Note: the PDK is modified. The flow below ran on IHP SG13G2 with a modified .lib file, in which the cells' delays, pin capacitances and power were randomly rescaled. The results are therefore not those of the original IHP SG13G2. The other PDK files (.lef, .gds, wire RC) are unchanged.

### config.mk
export PLATFORM = ihp-sg13g2
export DESIGN_NAME = uart_rx
export DESIGN_NICKNAME = d
export VERILOG_FILES = /design/src/rtl/uart_rx_pkg.sv /design/src/rtl/uart_baud_tick.sv /design/src/rtl/uart_rx.sv
export SDC_FILE = /design/constraint.sdc
export NUM_CORES = 1
export LEC_CHECK = 0
export ABC_AREA = 0
export BUFFER_PORTS_ARGS = -buffer_cell sg13g2_buf_1
export CAP_MARGIN = 20
export CORE_MARGIN = 24
export CORE_UTILIZATION = 63
export DETAILED_ROUTE_END_ITERATION = 10
export GPL_TIMING_DRIVEN = 0
export LIB_FILES = /design/modified/sg13g2_stdcell_typ_1p20V_25C.lib
export PLACE_DENSITY = 0.95
export SYNTH_ARGS = -nofsm -noshare
export SYNTH_HDL_FRONTEND = slang
export SYNTH_SLANG_ARGS = --single-unit
### constraint.sdc
create_clock -name aclk -period 3.3 [get_ports aclk]
set_clock_uncertainty 0.05 [all_clocks]
set_input_delay 0.165 -clock aclk [delete_from_list [all_inputs] [get_ports aclk]]
set_output_delay 0.165 -clock aclk [all_outputs]
set_load 0.03 [all_outputs]
### src/rtl/uart_rx_pkg.sv
// Shared UART definitions: FSM state encodings, oversampling constants and
// the baud divider rounding helper. Also intended for the future uart_tx.
package uart_rx_pkg;

  // Oversampling ratio and the mid-bit sample tick within one bit time
  localparam int OSR       = 16;
  localparam int SAMPLE_PT = 7;

  // Receiver FSM states
  typedef enum logic [2:0] {
    ST_HUNT  = 3'd0,
    ST_IDLE  = 3'd1,
    ST_START = 3'd2,
    ST_DATA  = 3'd3,
    ST_STOP  = 3'd4
  } uart_state_e;

  // Rounded clock divider for one oversample tick, never below 1
  function automatic int div_calc(input longint clk_hz, input longint baud);
    longint den;
    longint q;
    den = baud * longint'(OSR);
    q   = (clk_hz + (den / 64'sd2)) / den;
    if (q < 64'sd1) begin
      q = 64'sd1;
    end else begin
      q = q;
    end
    return int'(q);
  endfunction

endpackage

### src/rtl/uart_baud_tick.sv
// Oversample tick generator: div_cnt runs 0..DIV-1 and flags a tick on the
// last count. A synchronous clear realigns the phase to a start edge.
module uart_baud_tick
  import uart_rx_pkg::*;
#(
  parameter int CLK_HZ = 50_000_000,
  parameter int BAUD   = 115_200
) (
  input  logic aclk,
  input  logic aresetn,
  input  logic clr,
  output logic tick
);

  localparam int DIV   = div_calc(longint'(CLK_HZ), longint'(BAUD));
  localparam int DIV_W = (DIV > 1) ? $clog2(DIV) : 1;

  logic [DIV_W-1:0] div_cnt_r;
  logic             tick_s;

  assign tick_s = (div_cnt_r == DIV_W'(DIV - 1));
  assign tick   = tick_s;

  // Divider counter: cleared by reset, by a start edge and after each tick
  always_ff @(posedge aclk) begin
    if (!aresetn) begin
      div_cnt_r <= '0;
    end else if (clr) begin
      div_cnt_r <= '0;
    end else if (tick_s) begin
      div_cnt_r <= '0;
    end else begin
      div_cnt_r <= div_cnt_r + DIV_W'(1);
    end
  end

endmodule

### src/rtl/uart_rx.sv
// 8N1 UART receiver, 16x oversampled with a mid-bit sample. Received bytes
// land in a one-entry valid/ready register; framing and overrun errors are
// reported as single-cycle pulses.
module uart_rx
  import uart_rx_pkg::*;
#(
  parameter int CLK_HZ    = 50_000_000,
  parameter int BAUD      = 115_200,
  parameter int DATA_BITS = 8
) (
  input  logic                 aclk,
  input  logic                 aresetn,
  input  logic                 en,
  input  logic                 rxd,
  output logic [DATA_BITS-1:0] m_tdata,
  output logic                 m_tvalid,
  input  logic                 m_tready,
  output logic                 frame_err,
  output logic                 overrun,
  output logic                 busy
);

  logic                 rx_meta_r;
  logic                 rxs_r;
  uart_state_e          state_r;
  uart_state_e          state_s;
  logic [3:0]           osr_cnt_r;
  logic [3:0]           osr_cnt_s;
  logic [3:0]           bit_cnt_r;
  logic [3:0]           bit_cnt_s;
  logic [3:0]           hunt_cnt_r;
  logic [3:0]           hunt_cnt_s;
  logic [DATA_BITS-1:0] shift_r;
  logic [DATA_BITS-1:0] shift_s;
  logic                 tick_s;
  logic                 clr_s;
  logic                 good_s;
  logic                 ferr_s;
  logic                 busy_s;
  logic [DATA_BITS-1:0] m_tdata_r;
  logic                 m_tvalid_r;
  logic                 frame_err_r;
  logic                 overrun_r;
  logic                 busy_r;

  uart_baud_tick #(
    .CLK_HZ (CLK_HZ),
    .BAUD   (BAUD)
  ) u_baud_tick (
    .aclk    (aclk),
    .aresetn (aresetn),
    .clr     (clr_s),
    .tick    (tick_s)
  );

  // Two-flop synchronizer for the asynchronous line, idle-high reset value
  always_ff @(posedge aclk) begin
    if (!aresetn) begin
      rx_meta_r <= 1'b1;
      rxs_r     <= 1'b1;
    end else begin
      rx_meta_r <= rxd;
      rxs_r     <= rx_meta_r;
    end
  end

  // FSM state and per-frame counters
  always_ff @(posedge aclk) begin
    if (!aresetn) begin
      state_r    <= ST_HUNT;
      osr_cnt_r  <= 4'd0;
      bit_cnt_r  <= 4'd0;
      hunt_cnt_r <= 4'd0;
      shift_r    <= '0;
    end else begin
      state_r    <= state_s;
      osr_cnt_r  <= osr_cnt_s;
      bit_cnt_r  <= bit_cnt_s;
      hunt_cnt_r <= hunt_cnt_s;
      shift_r    <= shift_s;
    end
  end

  // Next-state logic: hunting for idle line, start qualification, bit sampling
  always_comb begin
    state_s    = state_r;
    bit_cnt_s  = bit_cnt_r;
    hunt_cnt_s = hunt_cnt_r;
    shift_s    = shift_r;
    clr_s      = 1'b0;
    good_s     = 1'b0;
    ferr_s     = 1'b0;
    if (tick_s) begin
      osr_cnt_s = osr_cnt_r + 4'd1;
    end else begin
      osr_cnt_s = osr_cnt_r;
    end

    case (state_r)
      ST_HUNT: begin
        // Any low sample restarts the 16-tick idle qualification
        if (!rxs_r) begin
          hunt_cnt_s = 4'd0;
        end else if (tick_s) begin
          if (hunt_cnt_r == 4'(OSR - 1)) begin
            hunt_cnt_s = 4'd0;
            state_s    = ST_IDLE;
          end else begin
            hunt_cnt_s = hunt_cnt_r + 4'd1;
          end
        end else begin
          hunt_cnt_s = hunt_cnt_r;
        end
      end
      ST_IDLE: begin
        if (!rxs_r) begin
          clr_s     = 1'b1;
          osr_cnt_s = 4'd0;
          bit_cnt_s = 4'd0;
          state_s   = ST_START;
        end else begin
          state_s = ST_IDLE;
        end
      end
      ST_START: begin
        if (tick_s && (osr_cnt_r == 4'(SAMPLE_PT))) begin
          if (rxs_r) begin
            state_s = ST_IDLE;
          end else begin
            osr_cnt_s = 4'd0;
            state_s   = ST_DATA;
          end
        end else begin
          state_s = ST_START;
        end
      end
      ST_DATA: begin
        if (tick_s && (osr_cnt_r == 4'(OSR - 1))) begin
          shift_s = {rxs_r, shift_r[DATA_BITS-1:1]};
          if (bit_cnt_r == 4'(DATA_BITS - 1)) begin
            bit_cnt_s = 4'd0;
            state_s   = ST_STOP;
          end else begin
            bit_cnt_s = bit_cnt_r + 4'd1;
          end
        end else begin
          state_s = ST_DATA;
        end
      end
      ST_STOP: begin
        if (tick_s && (osr_cnt_r == 4'(OSR - 1))) begin
          if (rxs_r) begin
            good_s  = 1'b1;
            state_s = ST_IDLE;
          end else begin
            ferr_s     = 1'b1;
            hunt_cnt_s = 4'd0;
            state_s    = ST_HUNT;
          end
        end else begin
          state_s = ST_STOP;
        end
      end
      default: begin
        hunt_cnt_s = 4'd0;
        state_s    = ST_HUNT;
      end
    endcase

    // A disabled receiver always falls back to hunting for an idle line
    if (!en) begin
      state_s    = ST_HUNT;
      hunt_cnt_s = 4'd0;
    end else begin
      state_s = state_s;
    end
  end

  assign busy_s = (state_s == ST_START) || (state_s == ST_DATA) || (state_s == ST_STOP);

  // Output register: one-entry buffer with overrun detection and status pulses
  always_ff @(posedge aclk) begin
    if (!aresetn) begin
      m_tdata_r   <= '0;
      m_tvalid_r  <= 1'b0;
      frame_err_r <= 1'b0;
      overrun_r   <= 1'b0;
      busy_r      <= 1'b0;
    end else begin
      frame_err_r <= ferr_s;
      busy_r      <= busy_s;
      if (good_s) begin
        // Free slot, or the held byte leaves in this same cycle
        if (!m_tvalid_r || m_tready) begin
          m_tdata_r  <= shift_r;
          m_tvalid_r <= 1'b1;
          overrun_r  <= 1'b0;
        end else begin
          overrun_r <= 1'b1;
        end
      end else begin
        overrun_r <= 1'b0;
        if (m_tvalid_r && m_tready) begin
          m_tvalid_r <= 1'b0;
        end else begin
          m_tvalid_r <= m_tvalid_r;
        end
      end
    end
  end

  assign m_tdata   = m_tdata_r;
  assign m_tvalid  = m_tvalid_r;
  assign frame_err = frame_err_r;
  assign overrun   = overrun_r;
  assign busy      = busy_r;

endmodule

### ihp-sg13g2_excerpts/config.mk
# Excerpt of ihp-sg13g2/config.mk
# A value set with ?= is a default, which the design's own settings replace.
export DONT_USE_CELLS += \
sg13g2_lgcp_1 \
sg13g2_sighold \
sg13g2_slgcp_1 \
sg13g2_dfrbp_2
export MIN_ROUTING_LAYER    ?= Metal2
export MAX_ROUTING_LAYER    ?= Metal5
### ihp-sg13g2_excerpts/tech.lef
# Excerpt of ihp-sg13g2/lef/sg13g2_tech.lef
LAYER Metal2
  TYPE ROUTING ;
  DIRECTION VERTICAL ;
  PITCH 0.48 ;
  WIDTH 0.20 ;
END Metal2
LAYER Metal3
  TYPE ROUTING ;
  DIRECTION HORIZONTAL ;
  PITCH 0.42 ;
  WIDTH 0.20 ;
END Metal3
LAYER Metal4
  TYPE ROUTING ;
  DIRECTION VERTICAL ;
  PITCH 0.48 ;
  WIDTH 0.20 ;
END Metal4
LAYER Metal5
  TYPE ROUTING ;
  DIRECTION HORIZONTAL ;
  PITCH 0.42 ;
  WIDTH 0.20 ;
END Metal5
# Excerpt of ihp-sg13g2/lef/sg13g2_stdcell.lef
SITE CoreSite
  CLASS CORE ;
  SIZE 0.48 BY 3.78 ;
END CoreSite
### ihp-sg13g2_excerpts/setRC.tcl
# Excerpt of ihp-sg13g2/setRC.tcl
# Resistance in kohm and capacitance in pF, per um of wire. Final timing uses extracted values instead.
set_layer_rc -layer Metal2 -resistance 2.53519E-03 -capacitance 1.69121E-04
set_layer_rc -layer Metal3 -resistance 1.54329E-03 -capacitance 1.82832E-04
set_layer_rc -layer Metal4 -resistance 6.31424E-04 -capacitance 1.66454E-04
set_layer_rc -layer Metal5 -resistance 6.84051E-04 -capacitance 8.57431E-05
set_wire_rc -signal -resistance 2.07259E-03 -capacitance 1.73072E-04
set_wire_rc -clock -resistance 2.48603E-03 -capacitance 1.44812E-04
### ihp-sg13g2_excerpts/modified/cells.lib
/* Modified .lib (not the original IHP SG13G2 values) */
/* An excerpt, not the whole library; the values are the modified ones that the flow read. Cells:
   for some kinds of gate, the type with the most instances after synthesis of the first run. It
   also covers part of the worst setup path after layout of the first run. Delay tables are given
   for some arcs of that path, cut to the rows and columns near its slews and loads. The other
   tables are samples, cut to their first index points. Everything else is left out. */
/* /design/modified/sg13g2_stdcell_typ_1p20V_25C.lib (modified) */
library (sg13g2_stdcell_typ_1p20V_25C) {
  delay_model : table_lookup;
  capacitive_load_unit (1,pf);
  leakage_power_unit : "1pW";
  time_unit : "1ns";
  voltage_unit : "1V";
  input_threshold_pct_fall : 50;
  input_threshold_pct_rise : 50;
  nom_voltage : 1.2;
  output_threshold_pct_fall : 50;
  output_threshold_pct_rise : 50;
  slew_lower_threshold_pct_fall : 20;
  slew_lower_threshold_pct_rise : 20;
  slew_upper_threshold_pct_fall : 80;
  slew_upper_threshold_pct_rise : 80;
  power_lut_template (POWER_7x7ds1) {
    variable_1 : input_transition_time;
    variable_2 : total_output_net_capacitance;
  }
  lu_table_template (TIMING_DELAY_7x7ds1) {
    variable_1 : input_net_transition;
    variable_2 : total_output_net_capacitance;
  }
  power_lut_template (passive_POWER_7x1ds1) {
    variable_1 : input_transition_time;
  }
  cell (sg13g2_a21oi_1) {
    area : 9.072;
    cell_leakage_power : 93.8711;
    pin (Y) {
      direction : "output";
      function : "!((A1*A2)+B1)";
      timing () {
        related_pin : "A2";
        timing_sense : negative_unate;
        timing_type : combinational;
        cell_rise (TIMING_DELAY_7x7ds1) {
          index_1 ("0.0186, 0.0966, 0.174");
          index_2 ("0.001, 0.0234");
          values ( \
            "0.0835172, 0.283406", \
            "0.126349, 0.333848", \
            "0.152207, 0.376164" \
          );
        }
      }
      internal_power () {
        related_pin : "B1";
        rise_power (POWER_7x7ds1) {
          index_1 ("0.0186, 0.0966, 0.174");
          index_2 ("0.001, 0.0234, 0.039");
          values ( \
            "0.00145515, 0.00174549, 0.00171871", \
            "0.00141658, 0.00158401, 0.00161517", \
            "0.00151651, 0.00153434, 0.00157295" \
          );
        }
      }
    }
    pin (A1) {
      direction : "input";
      capacitance : 0.00358656;
      rise_capacitance : 0.00355324;
      fall_capacitance : 0.00361988;
    }
    pin (A2) {
      direction : "input";
      capacitance : 0.00362889;
      rise_capacitance : 0.00368403;
      fall_capacitance : 0.00357376;
    }
    pin (B1) {
      direction : "input";
      capacitance : 0.00342517;
      rise_capacitance : 0.00350907;
      fall_capacitance : 0.00334127;
    }
  }
  cell (sg13g2_and2_1) {
    area : 9.072;
    cell_leakage_power : 118.345;
    pin (X) {
      direction : "output";
      function : "(A*B)";
      timing () {
        related_pin : "A";
        timing_sense : positive_unate;
        timing_type : combinational;
        cell_rise (TIMING_DELAY_7x7ds1) {
          index_1 ("0.0186, 0.0966, 0.174");
          index_2 ("0.001, 0.0234");
          values ( \
            "0.0828719, 0.168853", \
            "0.123109, 0.210306", \
            "0.149514, 0.237744" \
          );
        }
      }
    }
    pin (A) {
      direction : "input";
      capacitance : 0.00282224;
      rise_capacitance : 0.00282425;
      fall_capacitance : 0.00282022;
    }
    pin (B) {
      direction : "input";
      capacitance : 0.00281509;
      rise_capacitance : 0.00287434;
      fall_capacitance : 0.00275584;
    }
  }
  cell (sg13g2_buf_1) {
    area : 7.2576;
    cell_leakage_power : 122.452;
    pin (X) {
      direction : "output";
      function : "A";
      timing () {
        related_pin : "A";
        timing_sense : positive_unate;
        timing_type : combinational;
        cell_rise (TIMING_DELAY_7x7ds1) {
          index_1 ("0.0186, 0.0966, 0.174, 0.3294");
          index_2 ("0.0234, 0.039, 0.0648, 0.108");
          values ( \
            "0.126847, 0.17478, 0.253901, 0.386066", \
            "0.164151, 0.212163, 0.291159, 0.423526", \
            "0.187857, 0.235777, 0.314907, 0.447097", \
            "0.222974, 0.270805, 0.349577, 0.481612" \
          );
        }
      }
    }
    pin (A) {
      direction : "input";
      capacitance : 0.00221812;
      rise_capacitance : 0.00224688;
      fall_capacitance : 0.00218937;
    }
  }
  cell (sg13g2_dfrbpq_1) {
    area : 48.9888;
    cell_leakage_power : 474.78;
    pin (Q) {
      direction : "output";
      function : "IQ";
      timing () {
        related_pin : "CLK";
        timing_sense : non_unate;
        timing_type : rising_edge;
        cell_rise (TIMING_DELAY_7x7ds1) {
          index_1 ("0.0186, 0.0966, 0.174");
          index_2 ("0.001, 0.0234");
          values ( \
            "0.154749, 0.21934", \
            "0.191944, 0.257105", \
            "0.217356, 0.282398" \
          );
        }
      }
    }
    pin (CLK) {
      direction : "input";
      capacitance : 0.00268659;
      rise_capacitance : 0.00288027;
      fall_capacitance : 0.00246063;
      internal_power () {
        rise_power (passive_POWER_7x1ds1) {
          index_1 ("0.0186, 0.0966");
          values ( \
            "0.0115991, 0.0111935" \
          );
        }
      }
    }
    pin (D) {
      direction : "input";
      capacitance : 0.00137703;
      rise_capacitance : 0.00136724;
      fall_capacitance : 0.00138683;
    }
    pin (RESET_B) {
      direction : "input";
      capacitance : 0.00493406;
      rise_capacitance : 0.00494369;
      fall_capacitance : 0.00492603;
    }
    ff (IQ,IQN) {
      clear : "RESET_B'";
      clocked_on : "CLK";
      next_state : "D";
    }
  }
  cell (sg13g2_inv_1) {
    area : 5.4432;
    cell_leakage_power : 59.853;
    pin (Y) {
      direction : "output";
      function : "!(A)";
      timing () {
        related_pin : "A";
        timing_sense : negative_unate;
        timing_type : combinational;
        cell_rise (TIMING_DELAY_7x7ds1) {
          index_1 ("0.0186, 0.0966");
          index_2 ("0.001, 0.0234, 0.039");
          values ( \
            "0.0287906, 0.118856, 0.179392", \
            "0.0557668, 0.178331, 0.241279" \
          );
        }
      }
    }
    pin (A) {
      direction : "input";
      capacitance : 0.00283878;
      rise_capacitance : 0.00289001;
      fall_capacitance : 0.00278755;
    }
  }
  cell (sg13g2_mux2_1) {
    area : 18.144;
    cell_leakage_power : 221.705;
    pin (X) {
      direction : "output";
      function : "(!S*A0)+(S*A1)";
      timing () {
        related_pin : "A0";
        timing_sense : positive_unate;
        timing_type : combinational;
        cell_rise (TIMING_DELAY_7x7ds1) {
          index_1 ("0.0186, 0.0966, 0.174");
          index_2 ("0.001, 0.0234, 0.039");
          values ( \
            "0.0762072, 0.144328, 0.187146", \
            "0.110464, 0.178905, 0.221816", \
            "0.133775, 0.203078, 0.246127" \
          );
        }
      }
    }
    pin (A0) {
      direction : "input";
      capacitance : 0.00347569;
      rise_capacitance : 0.00352876;
      fall_capacitance : 0.0034226;
    }
    pin (A1) {
      direction : "input";
      capacitance : 0.00360576;
      rise_capacitance : 0.00365862;
      fall_capacitance : 0.0035529;
    }
    pin (S) {
      direction : "input";
      capacitance : 0.00631289;
      rise_capacitance : 0.00637074;
      fall_capacitance : 0.00625504;
    }
  }
  cell (sg13g2_nand2_1) {
    area : 7.2576;
    cell_leakage_power : 96.6823;
    pin (Y) {
      direction : "output";
      function : "!(A*B)";
      timing () {
        related_pin : "B";
        timing_sense : negative_unate;
        timing_type : combinational;
        cell_fall (TIMING_DELAY_7x7ds1) {
          index_1 ("0.0966, 0.174, 0.3294");
          index_2 ("0.001, 0.0234, 0.039");
          values ( \
            "0.0614852, 0.170012, 0.236414", \
            "0.0761903, 0.20225, 0.271922", \
            "0.0951031, 0.255014, 0.333405" \
          );
        }
      }
    }
    pin (A) {
      direction : "input";
      capacitance : 0.00277049;
      rise_capacitance : 0.00281053;
      fall_capacitance : 0.00273045;
    }
    pin (B) {
      direction : "input";
      capacitance : 0.002859;
      rise_capacitance : 0.00297219;
      fall_capacitance : 0.00274579;
    }
  }
  cell (sg13g2_nand2_2) {
    area : 10.8864;
    pin (Y) {
      direction : "output";
      function : "!(A*B)";
      timing () {
        related_pin : "B";
        timing_sense : negative_unate;
        timing_type : combinational;
        cell_fall (TIMING_DELAY_7x7ds1) {
          index_1 ("0.0966, 0.174, 0.3294");
          index_2 ("0.001, 0.0468, 0.078");
          values ( \
            "0.0590762, 0.175258, 0.244482", \
            "0.0728481, 0.207754, 0.280115", \
            "0.0900608, 0.261106, 0.342153" \
          );
        }
      }
    }
    pin (A) {
      direction : "input";
      capacitance : 0.00536796;
      rise_capacitance : 0.00545685;
      fall_capacitance : 0.00527907;
    }
    pin (B) {
      direction : "input";
      capacitance : 0.0054846;
      rise_capacitance : 0.00571422;
      fall_capacitance : 0.00525499;
    }
  }
  cell (sg13g2_nor2_1) {
    area : 7.2576;
    cell_leakage_power : 105.313;
    pin (Y) {
      direction : "output";
      function : "!(A+B)";
    }
    pin (A) {
      direction : "input";
      capacitance : 0.00370963;
      rise_capacitance : 0.00367486;
      fall_capacitance : 0.0037444;
    }
    pin (B) {
      direction : "input";
      capacitance : 0.00356125;
      rise_capacitance : 0.00365118;
      fall_capacitance : 0.00347131;
    }
  }
  cell (sg13g2_nor3_2) {
    area : 16.3296;
    pin (Y) {
      direction : "output";
      function : "!(A+B+C)";
      timing () {
        related_pin : "C";
        timing_sense : negative_unate;
        timing_type : combinational;
        cell_rise (TIMING_DELAY_7x7ds1) {
          index_1 ("0.0966, 0.174");
          index_2 ("0.001, 0.0468");
          values ( \
            "0.0743943, 0.302638", \
            "0.0896565, 0.335389" \
          );
        }
      }
    }
    pin (A) {
      direction : "input";
      capacitance : 0.00702682;
      rise_capacitance : 0.00694657;
      fall_capacitance : 0.00710707;
    }
    pin (B) {
      direction : "input";
      capacitance : 0.0070172;
      rise_capacitance : 0.00701518;
      fall_capacitance : 0.0070192;
    }
    pin (C) {
      direction : "input";
      capacitance : 0.00679766;
      rise_capacitance : 0.00700664;
      fall_capacitance : 0.00658866;
    }
  }
  cell (sg13g2_o21ai_1) {
    area : 9.072;
    cell_leakage_power : 127.906;
    pin (Y) {
      direction : "output";
      function : "!((A1+A2)*B1)";
      timing () {
        related_pin : "A1";
        timing_sense : negative_unate;
        timing_type : combinational;
        cell_rise (TIMING_DELAY_7x7ds1) {
          index_1 ("0.0186, 0.0966, 0.174");
          index_2 ("0.001, 0.0234, 0.039");
          values ( \
            "0.0929097, 0.310842, 0.460068", \
            "0.132534, 0.355884, 0.505504", \
            "0.158299, 0.394433, 0.544601" \
          );
        }
      }
      internal_power () {
        related_pin : "B1";
        rise_power (POWER_7x7ds1) {
          index_1 ("0.0186, 0.0966");
          index_2 ("0.001, 0.0234, 0.039");
          values ( \
            "0.00155353, 0.00202463, 0.00201764", \
            "0.00141284, 0.00180812, 0.00184387" \
          );
        }
      }
    }
    pin (A1) {
      direction : "input";
      capacitance : 0.00300068;
      rise_capacitance : 0.00308312;
      fall_capacitance : 0.00291824;
    }
    pin (A2) {
      direction : "input";
      capacitance : 0.00297313;
      rise_capacitance : 0.00313951;
      fall_capacitance : 0.00280676;
    }
    pin (B1) {
      direction : "input";
      capacitance : 0.00285657;
      rise_capacitance : 0.00293666;
      fall_capacitance : 0.00277648;
    }
  }
  cell (sg13g2_or3_1) {
    area : 12.7008;
    cell_leakage_power : 126.8;
    pin (X) {
      direction : "output";
      function : "(A+B+C)";
      timing () {
        related_pin : "A";
        timing_sense : positive_unate;
        timing_type : combinational;
        cell_rise (TIMING_DELAY_7x7ds1) {
          index_1 ("0.0186, 0.0966");
          index_2 ("0.001, 0.0234");
          values ( \
            "0.0568096, 0.116333", \
            "0.092789, 0.15266" \
          );
        }
      }
    }
    pin (A) {
      direction : "input";
      capacitance : 0.00225698;
      rise_capacitance : 0.00226618;
      fall_capacitance : 0.00224778;
    }
    pin (B) {
      direction : "input";
      capacitance : 0.00219904;
      rise_capacitance : 0.00223101;
      fall_capacitance : 0.00216707;
    }
    pin (C) {
      direction : "input";
      capacitance : 0.00209068;
      rise_capacitance : 0.00217447;
      fall_capacitance : 0.0020069;
    }
  }
  cell (sg13g2_tiehi) {
    area : 7.2576;
    cell_leakage_power : 65.6147;
    pin (L_HI) {
      direction : "output";
      function : "1";
    }
  }
  cell (sg13g2_xor2_1) {
    area : 14.5152;
    cell_leakage_power : 188.513;
    pin (X) {
      direction : "output";
      function : "(A^B)";
      timing () {
        related_pin : "A";
        timing_sense : non_unate;
        timing_type : combinational;
        cell_rise (TIMING_DELAY_7x7ds1) {
          index_1 ("0.0186, 0.0966, 0.174");
          index_2 ("0.001, 0.0234, 0.039");
          values ( \
            "0.0575517, 0.186854, 0.275412", \
            "0.0855928, 0.219292, 0.308138", \
            "0.102753, 0.246597, 0.336188" \
          );
        }
      }
    }
    pin (A) {
      direction : "input";
      capacitance : 0.00511329;
      rise_capacitance : 0.00517415;
      fall_capacitance : 0.00505242;
    }
    pin (B) {
      direction : "input";
      capacitance : 0.00457069;
      rise_capacitance : 0.00464293;
      fall_capacitance : 0.00449846;
    }
  }
}
(results with the modified .lib)
== The excerpt's cells in the synthesized netlist of the first run ==
{| class="wikitable"
|+ Instances and area
! library cell !! number !! area of all instances (sq um)
|-
| dfrbpq_1 || 42 || 2,057.5
|-
| a21oi_1 || 27 || 244.9
|-
| nand2_1 || 22 || 159.7
|-
| o21ai_1 || 18 || 163.3
|-
| nor2_1 || 15 || 108.9
|-
| and2_1 || 9 || 81.6
|-
| mux2_1 || 8 || 145.2
|-
| inv_1 || 8 || 43.5
|-
| buf_1 || 7 || 50.8
|-
| xor2_1 || 4 || 58.1
|-
| or3_1 || 2 || 25.4
|-
| nor3_2 || 1 || 16.3
|-
| nand2_2 || 1 || 10.9
|-
| tiehi || 1 || 7.3
|-
| other types (21) || 63 || 682.1
|-
| all cells || 228 || 3,855.5
|}

== Cell delays on the worst setup path of the routed design of the first run ==
Extracted parasitics: loads include the wires, and delays are computed at the effective capacitance, not at the whole load.

* Path type: register to register
* Launch clock arrival: 0.2443 ns

{| class="wikitable"
|+ Arc by arc
! library cell !! timing arc !! edges !! input wire delay (ns) !! slew at the input (ns) !! fanout !! load capacitance (pF) !! arc delay (ns)
|-
| dfrbpq_1 || CLK to Q || rise to rise || 0.0000 || 0.0434 || 1 || 0.0039 || 0.1749
|-
| buf_2 || A to X || rise to rise || 0.0000 || 0.0272 || 3 || 0.0144 || 0.0888
|-
| buf_1 || A to X || rise to rise || 0.0002 || 0.0440 || 8 || 0.0422 || 0.1966
|-
| nor2b_2 || B_N to Y || rise to rise || 0.0004 || 0.1944 || 4 || 0.0221 || 0.2242
|-
| nand2_2 || B to Y || rise to fall || 0.0001 || 0.1338 || 3 || 0.0122 || 0.0963
|-
| buf_1 || A to X || fall to fall || 0.0001 || 0.0773 || 8 || 0.0474 || 0.2053
|-
| nor3_2 || C to Y || fall to rise || 0.0008 || 0.1663 || 2 || 0.0148 || 0.1617
|-
| buf_1 || A to X || rise to rise || 0.0003 || 0.1506 || 8 || 0.0401 || 0.2315
|-
| nand2_1 || B to Y || rise to fall || 0.0010 || 0.1857 || 1 || 0.0072 || 0.1130
|-
| a21oi_1 || A2 to Y || fall to rise || 0.0001 || 0.0715 || 1 || 0.0065 || 0.1625
|}

* Arrival time: 1.9022 ns
* Data required time: 3.3522 ns
* Setup slack: 1.4499 ns

(results with the modified .lib)
==> impl_metrics.py, run 1 <==
metrics = {
    "worst_setup_path": {
        "cp.depth": 9,
        "worst_r2r_endpoint": "shift_r[2]",
        "start_kind": "flip-flop",
        "crit_family": "buffers and inverters",
        "path_buf_inv": 4,
        "crit_chain": "buf_2, buf_1, nor2b_2, nand2_2, buf_1, nor3_2, buf_1, nand2_1, a21oi_1",
        "critPathKind": "flip-flop to flip-flop",
        "slowest_stage": "buf_1",
        "reg2reg_from": "state_r[0]",
        "worstPathArrival_ps": 1900,
        "cp_slowest_stage_delay_ps": 230,
        "cpMostUsedCell": "buf_1",
        "rrSetupSlack_ps": 1450,
        "cp-end-kind": "flip-flop",
        "timing.critical_path.fanout_max": 8,
        "startpoint": "state_r[0]",
        "ff2ff_path_depth": 9,
        "cp_data_required_time_ps": 3350,
    },
    "placed_design": {
        "placed_area_um2": 4330,
        "gp_congestion": 0.485,
        "io_buffers": 15,
        "dp_hpwl_um": 4990,
        "place_inst": 293,
    },
    "floorplan": {
        "num_rows": 20,
        "die_w_um": 126,
        "initial_utilization_pct": 65.6,
        "die_h_um": 126,
        "dieArea_um2": 15900,
        "taps": 0,
        "core_area_um2": 5880,
        "io-pin-count": 17,
    },
    "global_routing": {
        "top_usage_layer": "Metal2",
        "overflow": 0,
        "grt_pass1_wl_um": 10700,
        "grt_max_degree": 9,
        "grt_usage_pct": 6.03,
        "grt_pass1_vias": 1699,
        "use_metal4_pct": 0.207,
        "grtUsagemetal2_pct": 16.7,
        "antenna_found_initial": 0,
        "use_metal3_pct": 8.29,
    },
    "hold_path": {
        "hold-path-cell-count": 2,
        "hold_class": "input pin to flip-flop",
        "worstHoldStart": "rxd",
        "hold-path-endpoint": "rx_meta_r",
    },
    "synthesis": {
        "ys_seq_area_share_pct": 53.4,
        "synth.area.top_cells": "dfrbpq_1 (53%), a21oi_1 (6.4%), o21ai_1 (4.2%)",
        "synth_common_cells": "dfrbpq_1 (42), a21oi_1 (27), nand2_1 (22), o21ai_1 (18), nor2_1 (15)",
        "netlist.area_leader.share_pct": 53.4,
        "avgSynthCellArea_um2": 16.9,
        "synth_cells": 228,
        "yosysMostFrequentCell": "dfrbpq_1",
        "synth_area_um2": 3860,
        "synthFlopType": "dfrbpq_1",
        "ys_ff_latch": 42,
        "ys.warnings.count": 1,
        "yosysTopAreaCell": "dfrbpq_1",
        "yosys.cell_types.count": 35,
    },
    "cts": {
        "htreeDepth": 3,
        "clk_latency_ps": 250,
        "cts-root-buf": "buf_4",
        "clkSlewWorstSetupHoldPaths_ps": 50,
        "cts_tree": "done",
        "cts_buffers": 9,
        "ctsHoldBuffers": 0,
        "clockBufferDepth": 2,
        "cts_num_sinks": 42,
        "post-cts-setup-buffers": 0,
        "cts_resized": 0,
    },
    "power_and_ir_drop": {
        "p_int_w": 0.000835,
        "clockPowerShare_pct": 22.9,
        "p_sw_share_pct": 13.6,
        "p_switching_w": 0.000132,
        "p_seq_share_pct": 75.1,
        "p_leak_nw": 118,
        "p_per_area_nw_per_um2": 215,
        "vdd_ir_drop_max_mv": 2.30,
        "comb_power_share_pct": 2.1,
    },
    "drt": {
        "wl_metal3_um": 2750,
        "routedLengthmetal2_um": 3330,
        "first_iter_violations": 154,
        "wl_um": 6720,
        "route.detailed.drc": 0,
        "vias_per_cell": 6.03,
        "wl_metal4_um": 628,
        "drtAntennaViolNets": 0,
        "drt_first_pass_iters": 5,
        "wire_per_inst_um": 21.8,
        "num_vias": 1857,
    },
    "finish": {
        "fillers": 248,
        "seqCellArea_um2": 2060,
        "fin_cells": 308,
        "layout-drive-gt1-share_pct": 6.49,
        "antenna_cells": 0,
        "fin_util_pct": 76.4,
        "nNetsFinal": 309,
        "syn_to_final_growth_pct": 16.5,
        "final_area_um2": 4490,
        "multiInputGateArea_um2": 1630,
    },
    "sta": {
        "setup_viol": 0,
        "rsz0062_at_grt": "no",
        "fanout_violations": 0,
        "period_minus_slack_ps": 1850,
        "slew_violations": 0,
        "final_hold_viol_count": 0,
        "tightest_slew_ps": 469,
        "tns_ps": 0,
        "post-route-period-util_pct": 56.1,
        "maxSlewHeadroom_pct": 81.3,
        "fmax_ghz": 0.541,
    },
    "job": {
        "cap_violations": 0,
    },
    "status": {
        "outcome": "completed",
    },
}
## kinds of logic after synthesis
logic type,synth area share (%)
and+or+nand+nor,23.2
DFF,53.4
other,0.188
xor gates and xnor gates,2.26
AOI/OAI and AO/OA,13.2
buffers and inverters,4.05
muxes,3.76
## worst max-delay path by stage
stage | end | slack (ps)
detailed placement | shift_r[2] | 1520
global route | shift_r[2] | 1340
global placement | hunt_cnt_r[2] | 1810
CTS | shift_r[2] | 1490
floorplan | m_tdata[0] | 1950
finish | shift_r[2] | 1450
## flip-flops by register name, summed over array words and instances (netlist names)
name,count
m_tdata,8
shift_r,8
u_baud_tick.div_cnt_r,5
bit_cnt_r,4
hunt_cnt_r,4
osr_cnt_r,4
state_r,3
busy,1
frame_err,1
m_tvalid,1
overrun,1
rx_meta_r,1
rxs_r,1
## cells in the final DEF, fill, tap and decap left out, drive strengths merged, types with 2 or more instances in the layout
cell type	instances
buf	45
dfrbpq	42
tiehi	42
a21oi	27
nand2	23
o21ai	18
nor2	16
inv	14
nand2b	14
nor3	10
and2	9
nand3	8
mux2	8
nor4	5
a21o	4
xor2	4
nand4	3
nor2b	3
a221oi	2
xnor2	2
or3	2
a22oi	2
## stage by stage
| step | worst slack (ps) | hold WS [ps] | total power, W |
|---|---|---|---|
| 6_report | 1450 | 25.4 | 0.000967 |
| 5_1_grt | 1340 | 0.115 | 0.000992 |
| 4_1_cts | 1490 | 21.0 | 0.000969 |
| 3_5_place_dp | 1520 | 208 | 0.000754 |
| 3_3_place_gp | 1810 | 204 | 0.000753 |
| 2_1_floorplan | 1950 | 202 | 0.000749 |
## power by group through the flow
stage / Sequential, W / Clock, W / Combinational [W]
3_3_place_gp: 0.000736 / 0 / 0.0000174
3_5_place_dp: 0.000736 / 0 / 0.0000185
2_1_floorplan: 0.000735 / 0 / 0.0000145
4_1_cts: 0.000726 / 0.000224 / 0.0000188
5_1_grt: 0.000725 / 0.000244 / 0.0000228
6_report: 0.000726 / 0.000221 / 0.0000200
## per-layer routing
| metal | part of all wire (%) | vias up |
|---|---|---|
| Metal5 | 0.18 | - |
| Metal4 | 9.3 | 2 |
| Metal3 | 41 | 124 |
| Metal2 | 49 | 802 |
| Metal1 | - | 929 |
## final cells by class
| class | count | share of cell area (%) |
|---|---|---|
| inverters | 8 | 0.970 |
| clock inverters | 6 | 0.727 |
| plain buffers | 12 | 2.51 |
| clock buffers | 9 | 2.91 |
| repair buffers | 24 | 3.88 |
| flip-flops and latches | 42 | 45.8 |
| multi-input cells | 165 | 36.4 |
| tie cells | 42 | 6.79 |
Power figures use the tool's default switching activity.
==> run 2, diff against run 1 <==
--- a/config.mk
+++ b/config.mk
@@ -9,11 +9,11 @@
 export BUFFER_PORTS_ARGS = -buffer_cell sg13g2_buf_1
 export CAP_MARGIN = 20
 export CORE_MARGIN = 24
-export CORE_UTILIZATION = 63
+export CORE_UTILIZATION = 53
 export DETAILED_ROUTE_END_ITERATION = 10
 export GPL_TIMING_DRIVEN = 0
 export LIB_FILES = /design/modified/sg13g2_stdcell_typ_1p20V_25C.lib
-export PLACE_DENSITY = 0.95
+export PLACE_DENSITY = 0.86
 export SYNTH_ARGS = -nofsm -noshare
 export SYNTH_HDL_FRONTEND = slang
 export SYNTH_SLANG_ARGS = --single-unit
==> constraint.sdc (replaced) <==
create_clock -name aclk -period 1.5 [get_ports aclk]
set_clock_uncertainty 0.05 [all_clocks]
set_input_delay 0.075 -clock aclk [delete_from_list [all_inputs] [get_ports aclk]]
set_output_delay 0.075 -clock aclk [all_outputs]
set_load 0.03 [all_outputs]
(results with the modified .lib)
==> run 2 against run 1 <==
Count of clock-buffer cells in the layout stayed put. Die area rose by 11%. Critical path depth down 1. Combinational power grew to 2.9 times the previous value. Sequential power is 120% higher. Via count is 0.48% higher.
==> impl_metrics.py, run 2 (synthesized netlist as in run 1, its figures left out) <==
metrics = {
    "status": {
        "outcome": "completed",
    },
    "worst_setup_path": {
        "reg2reg_from": "osr_cnt_r[3]",
        "worstPathArrival_ps": 1580,
        "cp_data_required_time_ps": 1580,
        "cp-end-kind": "flip-flop",
        "timing.critical_path.fanout_max": 8,
        "critPathKind": "flip-flop to flip-flop",
        "start_kind": "flip-flop",
        "rrSetupSlack_ps": 5,
        "ff2ff_path_depth": 8,
        "worst_r2r_endpoint": "m_tdata[2]",
    },
    "sta": {
        "tns_ps": 0,
        "slew_violations": 0,
        "fmax_ghz": 0.669,
        "tightest_slew_ps": 294,
        "period_minus_slack_ps": 1500,
        "fanout_violations": 0,
        "post-route-period-util_pct": 99.7,
        "maxSlewHeadroom_pct": 88.3,
        "final_hold_viol_count": 0,
        "rsz0062_at_grt": "yes",
        "setup_viol": 0,
    },
    "cts": {
        "htreeDepth": 3,
        "cts_num_sinks": 42,
        "cts_buffers": 9,
        "cts-root-buf": "buf_4",
        "cts_tree": "done",
        "clkSlewWorstSetupHoldPaths_ps": 50,
        "clk_latency_ps": 260,
        "clockBufferDepth": 2,
    },
    "drt": {
        "drtAntennaViolNets": 0,
        "wire_per_inst_um": 20.8,
        "wl_metal3_um": 2920,
        "wl_metal4_um": 234,
        "vias_per_cell": 5.64,
        "wl_um": 6870,
        "first_iter_violations": 170,
        "drt_first_pass_iters": 4,
        "routedLengthmetal2_um": 3710,
        "num_vias": 1866,
        "route.detailed.drc": 0,
    },
    "power_and_ir_drop": {
        "p_int_w": 0.00185,
        "p_seq_share_pct": 74.2,
        "p_per_area_nw_per_um2": 448,
        "clockPowerShare_pct": 23.1,
        "p_switching_w": 0.000304,
        "comb_power_share_pct": 2.7,
        "p_leak_nw": 156,
        "vdd_ir_drop_max_mv": 3.74,
        "p_sw_share_pct": 14.1,
    },
    "floorplan": {
        "taps": 0,
        "io-pin-count": 17,
        "dieArea_um2": 17800,
        "num_rows": 21,
        "core_area_um2": 6740,
        "die_h_um": 133,
        "die_w_um": 133,
        "initial_utilization_pct": 57.2,
    },
    "finish": {
        "nNetsFinal": 332,
        "final_area_um2": 4800,
        "fillers": 318,
        "antenna_cells": 0,
        "final_cell_mix": "tiehi (42), buf_1 (41), dfrbpq_1 (35), a21oi_1 (23), nand2_1 (21)",
        "syn_to_final_growth_pct": 24.5,
        "layout_commonest_cell": "tiehi",
        "fin_cells": 331,
        "layout-drive-gt1-share_pct": 13.6,
    },
    "global_routing": {
        "grt_max_degree": 9,
        "grt_usage_pct": 5.29,
        "grt_pass1_vias": 1728,
        "overflow": 0,
        "antenna_found_initial": 0,
        "grt_pass1_wl_um": 10600,
    },
    "placed_design": {
        "gp_congestion": 0.499,
        "dp_hpwl_um": 4810,
        "io_buffers": 15,
        "placed_area_um2": 4330,
        "place_inst": 293,
    },
    "hold_path": {
        "hold_class": "input pin to flip-flop",
        "worstHoldStart": "m_tready",
        "hold-path-endpoint": "overrun",
        "hold-path-cell-count": 3,
    },
    "job": {
        "cap_violations": 0,
    },
}
[run 2: cell types whose count changed in the layout (fill, tap and decap cells not counted), moves of 4 or more]
cell / delta
buf_1: +10
buf_2: +7
dfrbpq_1: -7
dfrbpq_2: +7
buf_8: +5
a21oi_1: -4
a21oi_2: +4
[run 2: critical path: stages, from the launching register on]
cell	delay, ps
dfrbpq_2	220
nand3_1	160
nor4_2	180
buf_4	150
buf_1	100
nand3_1	120
buf_8	140
mux2_1	140
and2_1	120
[run 2: how the worst max path moves through the flow]
stage / from / to / slack, ps
floorplan: u_baud_tick.div_cnt_r[0] / m_tdata[0] / 150
detailed placement: state_r[0] / shift_r[5] / -260
global placement: u_baud_tick.div_cnt_r[0] / hunt_cnt_r[2] / 3
finish: osr_cnt_r[3] / m_tdata[2] / 5
global route: u_baud_tick.div_cnt_r[3] / state_r[1] / -90
CTS: state_r[0] / shift_r[5] / -30
[run 2: per-stage QoR]
stage | power [W] | utilization [%] | hold WS (ps) | setup slack (ps)
floorplan | 0.00165 | - | 123 | 148
global placement | 0.00166 | 63.2 | 186 | 2.97
detailed placement | 0.00166 | 64.2 | 194 | -258
CTS | 0.00215 | 68.6 | 10.1 | -25.4
global route | 0.00221 | 71.2 | 8.67 | -91.1
finish | 0.00215 | 71.2 | 23.8 | 4.57
[run 2: power by group through the flow]
stage          Clock (W)  Sequential (W)  Combinational (W)
3_5_place_dp           0         0.00162          0.0000411
2_1_floorplan          0         0.00162          0.0000318
3_3_place_gp           0         0.00162          0.0000383
5_1_grt         0.000550         0.00159          0.0000653
6_report        0.000497         0.00160          0.0000575
4_1_cts         0.000505         0.00160          0.0000460
[run 2: area by class of cell]
| class | instances | area (um^2) | area share [%] |
|---|---|---|---|
| multi-input combinational | 165 | 1660 | 34.6 |
| inverter | 8 | 43.5 | 0.907 |
| sequential | 42 | 2070 | 43.1 |
| clock inverter | 6 | 32.7 | 0.680 |
| tie | 42 | 305 | 6.35 |
| buffer | 11 | 116 | 2.42 |
| clock buffer | 9 | 131 | 2.72 |
| timing repair buffer | 48 | 441 | 9.18 |
[run 2: routing by layer]
metal	vias to the layer above	GRT usage, %	part of all wire [%]
Metal1	981	-	-
Metal2	837	13.6	54
Metal3	48	8.06	43
Metal4	0	0.156	3.4
Metal5	-	0	0
[run 2: repair_timing]
item,CTS,global route
pin swaps,4,17
setup buffers,9,14
hold buffers,1,0
cloned,0,0
hold endpoints to repair,1,0
setup endpoints to repair,19,27
resized for setup,13,18
==> run 3, diff against run 2 <==
--- a/config.mk
+++ b/config.mk
@@ -9,11 +9,11 @@
 export BUFFER_PORTS_ARGS = -buffer_cell sg13g2_buf_1
 export CAP_MARGIN = 20
 export CORE_MARGIN = 24
-export CORE_UTILIZATION = 53
+export CORE_UTILIZATION = 59
 export DETAILED_ROUTE_END_ITERATION = 10
 export GPL_TIMING_DRIVEN = 0
 export LIB_FILES = /design/modified/sg13g2_stdcell_typ_1p20V_25C.lib
-export PLACE_DENSITY = 0.86
+export PLACE_DENSITY = 0.9
 export SYNTH_ARGS = -nofsm -noshare
 export SYNTH_HDL_FRONTEND = slang
 export SYNTH_SLANG_ARGS = --single-unit
==> constraint.sdc (replaced) <==
create_clock -name aclk -period 1.65 [get_ports aclk]
set_clock_uncertainty 0.05 [all_clocks]
set_input_delay 0.0825 -clock aclk [delete_from_list [all_inputs] [get_ports aclk]]
set_output_delay 0.0825 -clock aclk [all_outputs]
set_load 0.03 [all_outputs]
(results with the modified .lib)
==> run 3 against run 2 <==
Global-route usage rose by 0.39 points. Largest power group unchanged. Worst hold slack better by 1.8 ps. Sequential power fell by 9%.
==> impl_metrics.py, run 3 (synthesized netlist as in run 1, its figures left out) <==
metrics = {
    "status": {
        "outcome": "completed",
    },
    "sta": {
        "final_hold_viol_count": 0,
        "tightest_slew_ps": 412,
        "period_minus_slack_ps": 1560,
        "fanout_violations": 0,
        "rsz0062_at_grt": "yes",
        "setup_viol": 0,
        "fin_ws_ps": 90.5,
        "post-route-period-util_pct": 94.5,
        "hold_slack_ps": 25.5,
        "slew_violations": 0,
        "fmax_ghz": 0.641,
        "maxSlewHeadroom_pct": 83.6,
    },
    "cts": {
        "htreeDepth": 3,
        "cts_num_sinks": 42,
        "clockBufferDepth": 2,
        "clkSlewWorstSetupHoldPaths_ps": 50,
        "cts_buffers": 9,
        "clk_latency_ps": 260,
        "cts_tree": "done",
        "cts-root-buf": "buf_4",
    },
    "global_routing": {
        "grt_pass1_vias": 1742,
        "grtUsagemetal2_pct": 14.6,
        "antenna_found_initial": 0,
        "overflow": 0,
        "grt_pass1_wl_um": 10400,
        "top_usage_layer": "Metal2",
        "use_metal3_pct": 8.21,
        "use_metal4_pct": 0.799,
        "grt_usage_pct": 5.68,
        "grt_max_degree": 9,
    },
    "drt": {
        "route.detailed.drc": 0,
        "drt_first_pass_iters": 4,
        "wire_per_inst_um": 20.9,
        "num_vias": 1801,
        "routedLengthmetal2_um": 3400,
        "vias_per_cell": 5.66,
        "wl_um": 6630,
        "first_iter_violations": 130,
        "wl_metal4_um": 536,
        "drtAntennaViolNets": 0,
        "wl_metal3_um": 2700,
    },
    "finish": {
        "fillers": 248,
        "nNetsFinal": 319,
        "final_cell_mix": "tiehi (42), dfrbpq_1 (40), buf_1 (36), a21oi_1 (27), nand2_1 (22)",
        "antenna_cells": 0,
        "layout_commonest_cell": "tiehi",
        "fin_util_pct": 75.4,
        "syn_to_final_growth_pct": 19.2,
        "layout-drive-gt1-share_pct": 8.49,
    },
    "power_and_ir_drop": {
        "p_leak_nw": 128,
        "p_per_area_nw_per_um2": 421,
        "fin_total_pwr_w": 0.00194,
        "vdd_ir_drop_max_mv": 3.05,
    },
    "worst_setup_path": {
        "timing.critical_path.fanout_max": 8,
        "cp.depth": 8,
        "reg2reg_from": "state_r[1]",
        "path_buf_inv": 4,
        "critPathKind": "flip-flop to flip-flop",
        "cp-end-kind": "flip-flop",
        "cp_slowest_stage_delay_ps": 230,
        "cp_data_required_time_ps": 1710,
        "worstPathArrival_ps": 1620,
        "cpMostUsedCell": "buf_1",
        "crit_family": "buffers and inverters",
        "crit_chain": "buf_1, buf_1, nand2_2, buf_2, nor3_2, buf_4, nand2_1, a21oi_1",
        "startpoint": "state_r[1]",
        "ff2ff_path_depth": 8,
        "slowest_stage": "dfrbpq_1",
        "rrSetupSlack_ps": 90,
        "start_kind": "flip-flop",
        "crit_end": "shift_r[7]",
        "worst_r2r_endpoint": "shift_r[7]",
    },
    "placed_design": {
        "io_buffers": 15,
        "place_ws_ps": -33.9,
        "dp_hpwl_um": 4930,
        "gp_congestion": 0.456,
    },
    "floorplan": {
        "num_rows": 20,
        "taps": 0,
        "die_w_um": 129,
        "io-pin-count": 17,
        "die_h_um": 129,
        "core_area_um2": 6100,
        "initial_utilization_pct": 63.2,
        "dieArea_um2": 16600,
    },
    "job": {
        "cap_violations": 0,
    },
    "hold_path": {
        "hold_class": "input pin to flip-flop",
    },
}
-- run 3: cell types whose count changed in the layout (fill, tap and decap cells not counted), moves of 2 or more --
| cell | change |
|---|---|
| dfrbpq_1 | +5 |
| a21oi_2 | -4 |
| dfrbpq_2 | -5 |
| buf_8 | -5 |
| buf_1 | -5 |
| buf_2 | -5 |
| buf_4 | +2 |
| a21oi_1 | +4 |
-- run 3: how the worst min path moves through the flow --
stage                     startpoint  cells after the start   endpoint  slack, ps
after floorplan                  rxd                      1  rx_meta_r        130
after global placement           rxd                      2  rx_meta_r        190
after detailed placement         rxd                      2  rx_meta_r        200
after CTS                   m_tready                      3    overrun         10
after global routing        m_tready                      3    overrun         20
final                       m_tready                      3    overrun         30
-- run 3: routing by layer --
layer / vias to the layer above / share of wire (%)
Metal5: - / 0
Metal4: 0 / 8.1
Metal3: 73 / 41
Metal2: 768 / 51
Metal1: 960 / -
-- run 3: tightest hold or removal path, delay by kind of cell --
family                 cells  cell delay (ps)
buffers and inverters      1               50
AND/OR/NAND/NOR            2              160
-- run 3: where the power goes --
part / internal [W] / total, W / switching, W
registers: 0.00145 / 0.00145 / 0.00000688
clock network: 0.000215 / 0.000441 / 0.000226
logic: 0.0000117 / 0.0000420 / 0.0000303
total: 0.00167 / 0.00194 / 0.000263
-- run 3: final cells by class --
type                            instances  area, um^2  area share (%)
Timing Repair Buffer                   34         274            5.96
Sequential cell                        42        2060            44.8
Clock buffer                            9         131            2.84
Buffer                                 12         112            2.45
Multi-Input combinational cell        165        1640            35.6
Inverter                                8        43.5           0.947
Tie cell                               42         305            6.63
Clock inverter                          6        32.7           0.710
-- run 3: per-stage QoR --
step                std cells  TNS (ps)  area [um^2]
finish                    318         0         4600
global route              318     -81.8         4600
CTS                       309         0         4510
detailed placement        293      -161         4330
global placement          284         0         4260
floorplan                 269         0         4150
-- run 3: what timing repair did --
action / 4_1_cts / 5_1_grt
cloned: 0 / 0
endpoints found under the hold margin: 1 / 0
setup buffers: 0 / 9
endpoints found under the setup margin: 9 / 17
hold buffers: 1 / 0
pin swaps: 0 / 3
gates resized for setup: 3 / 6
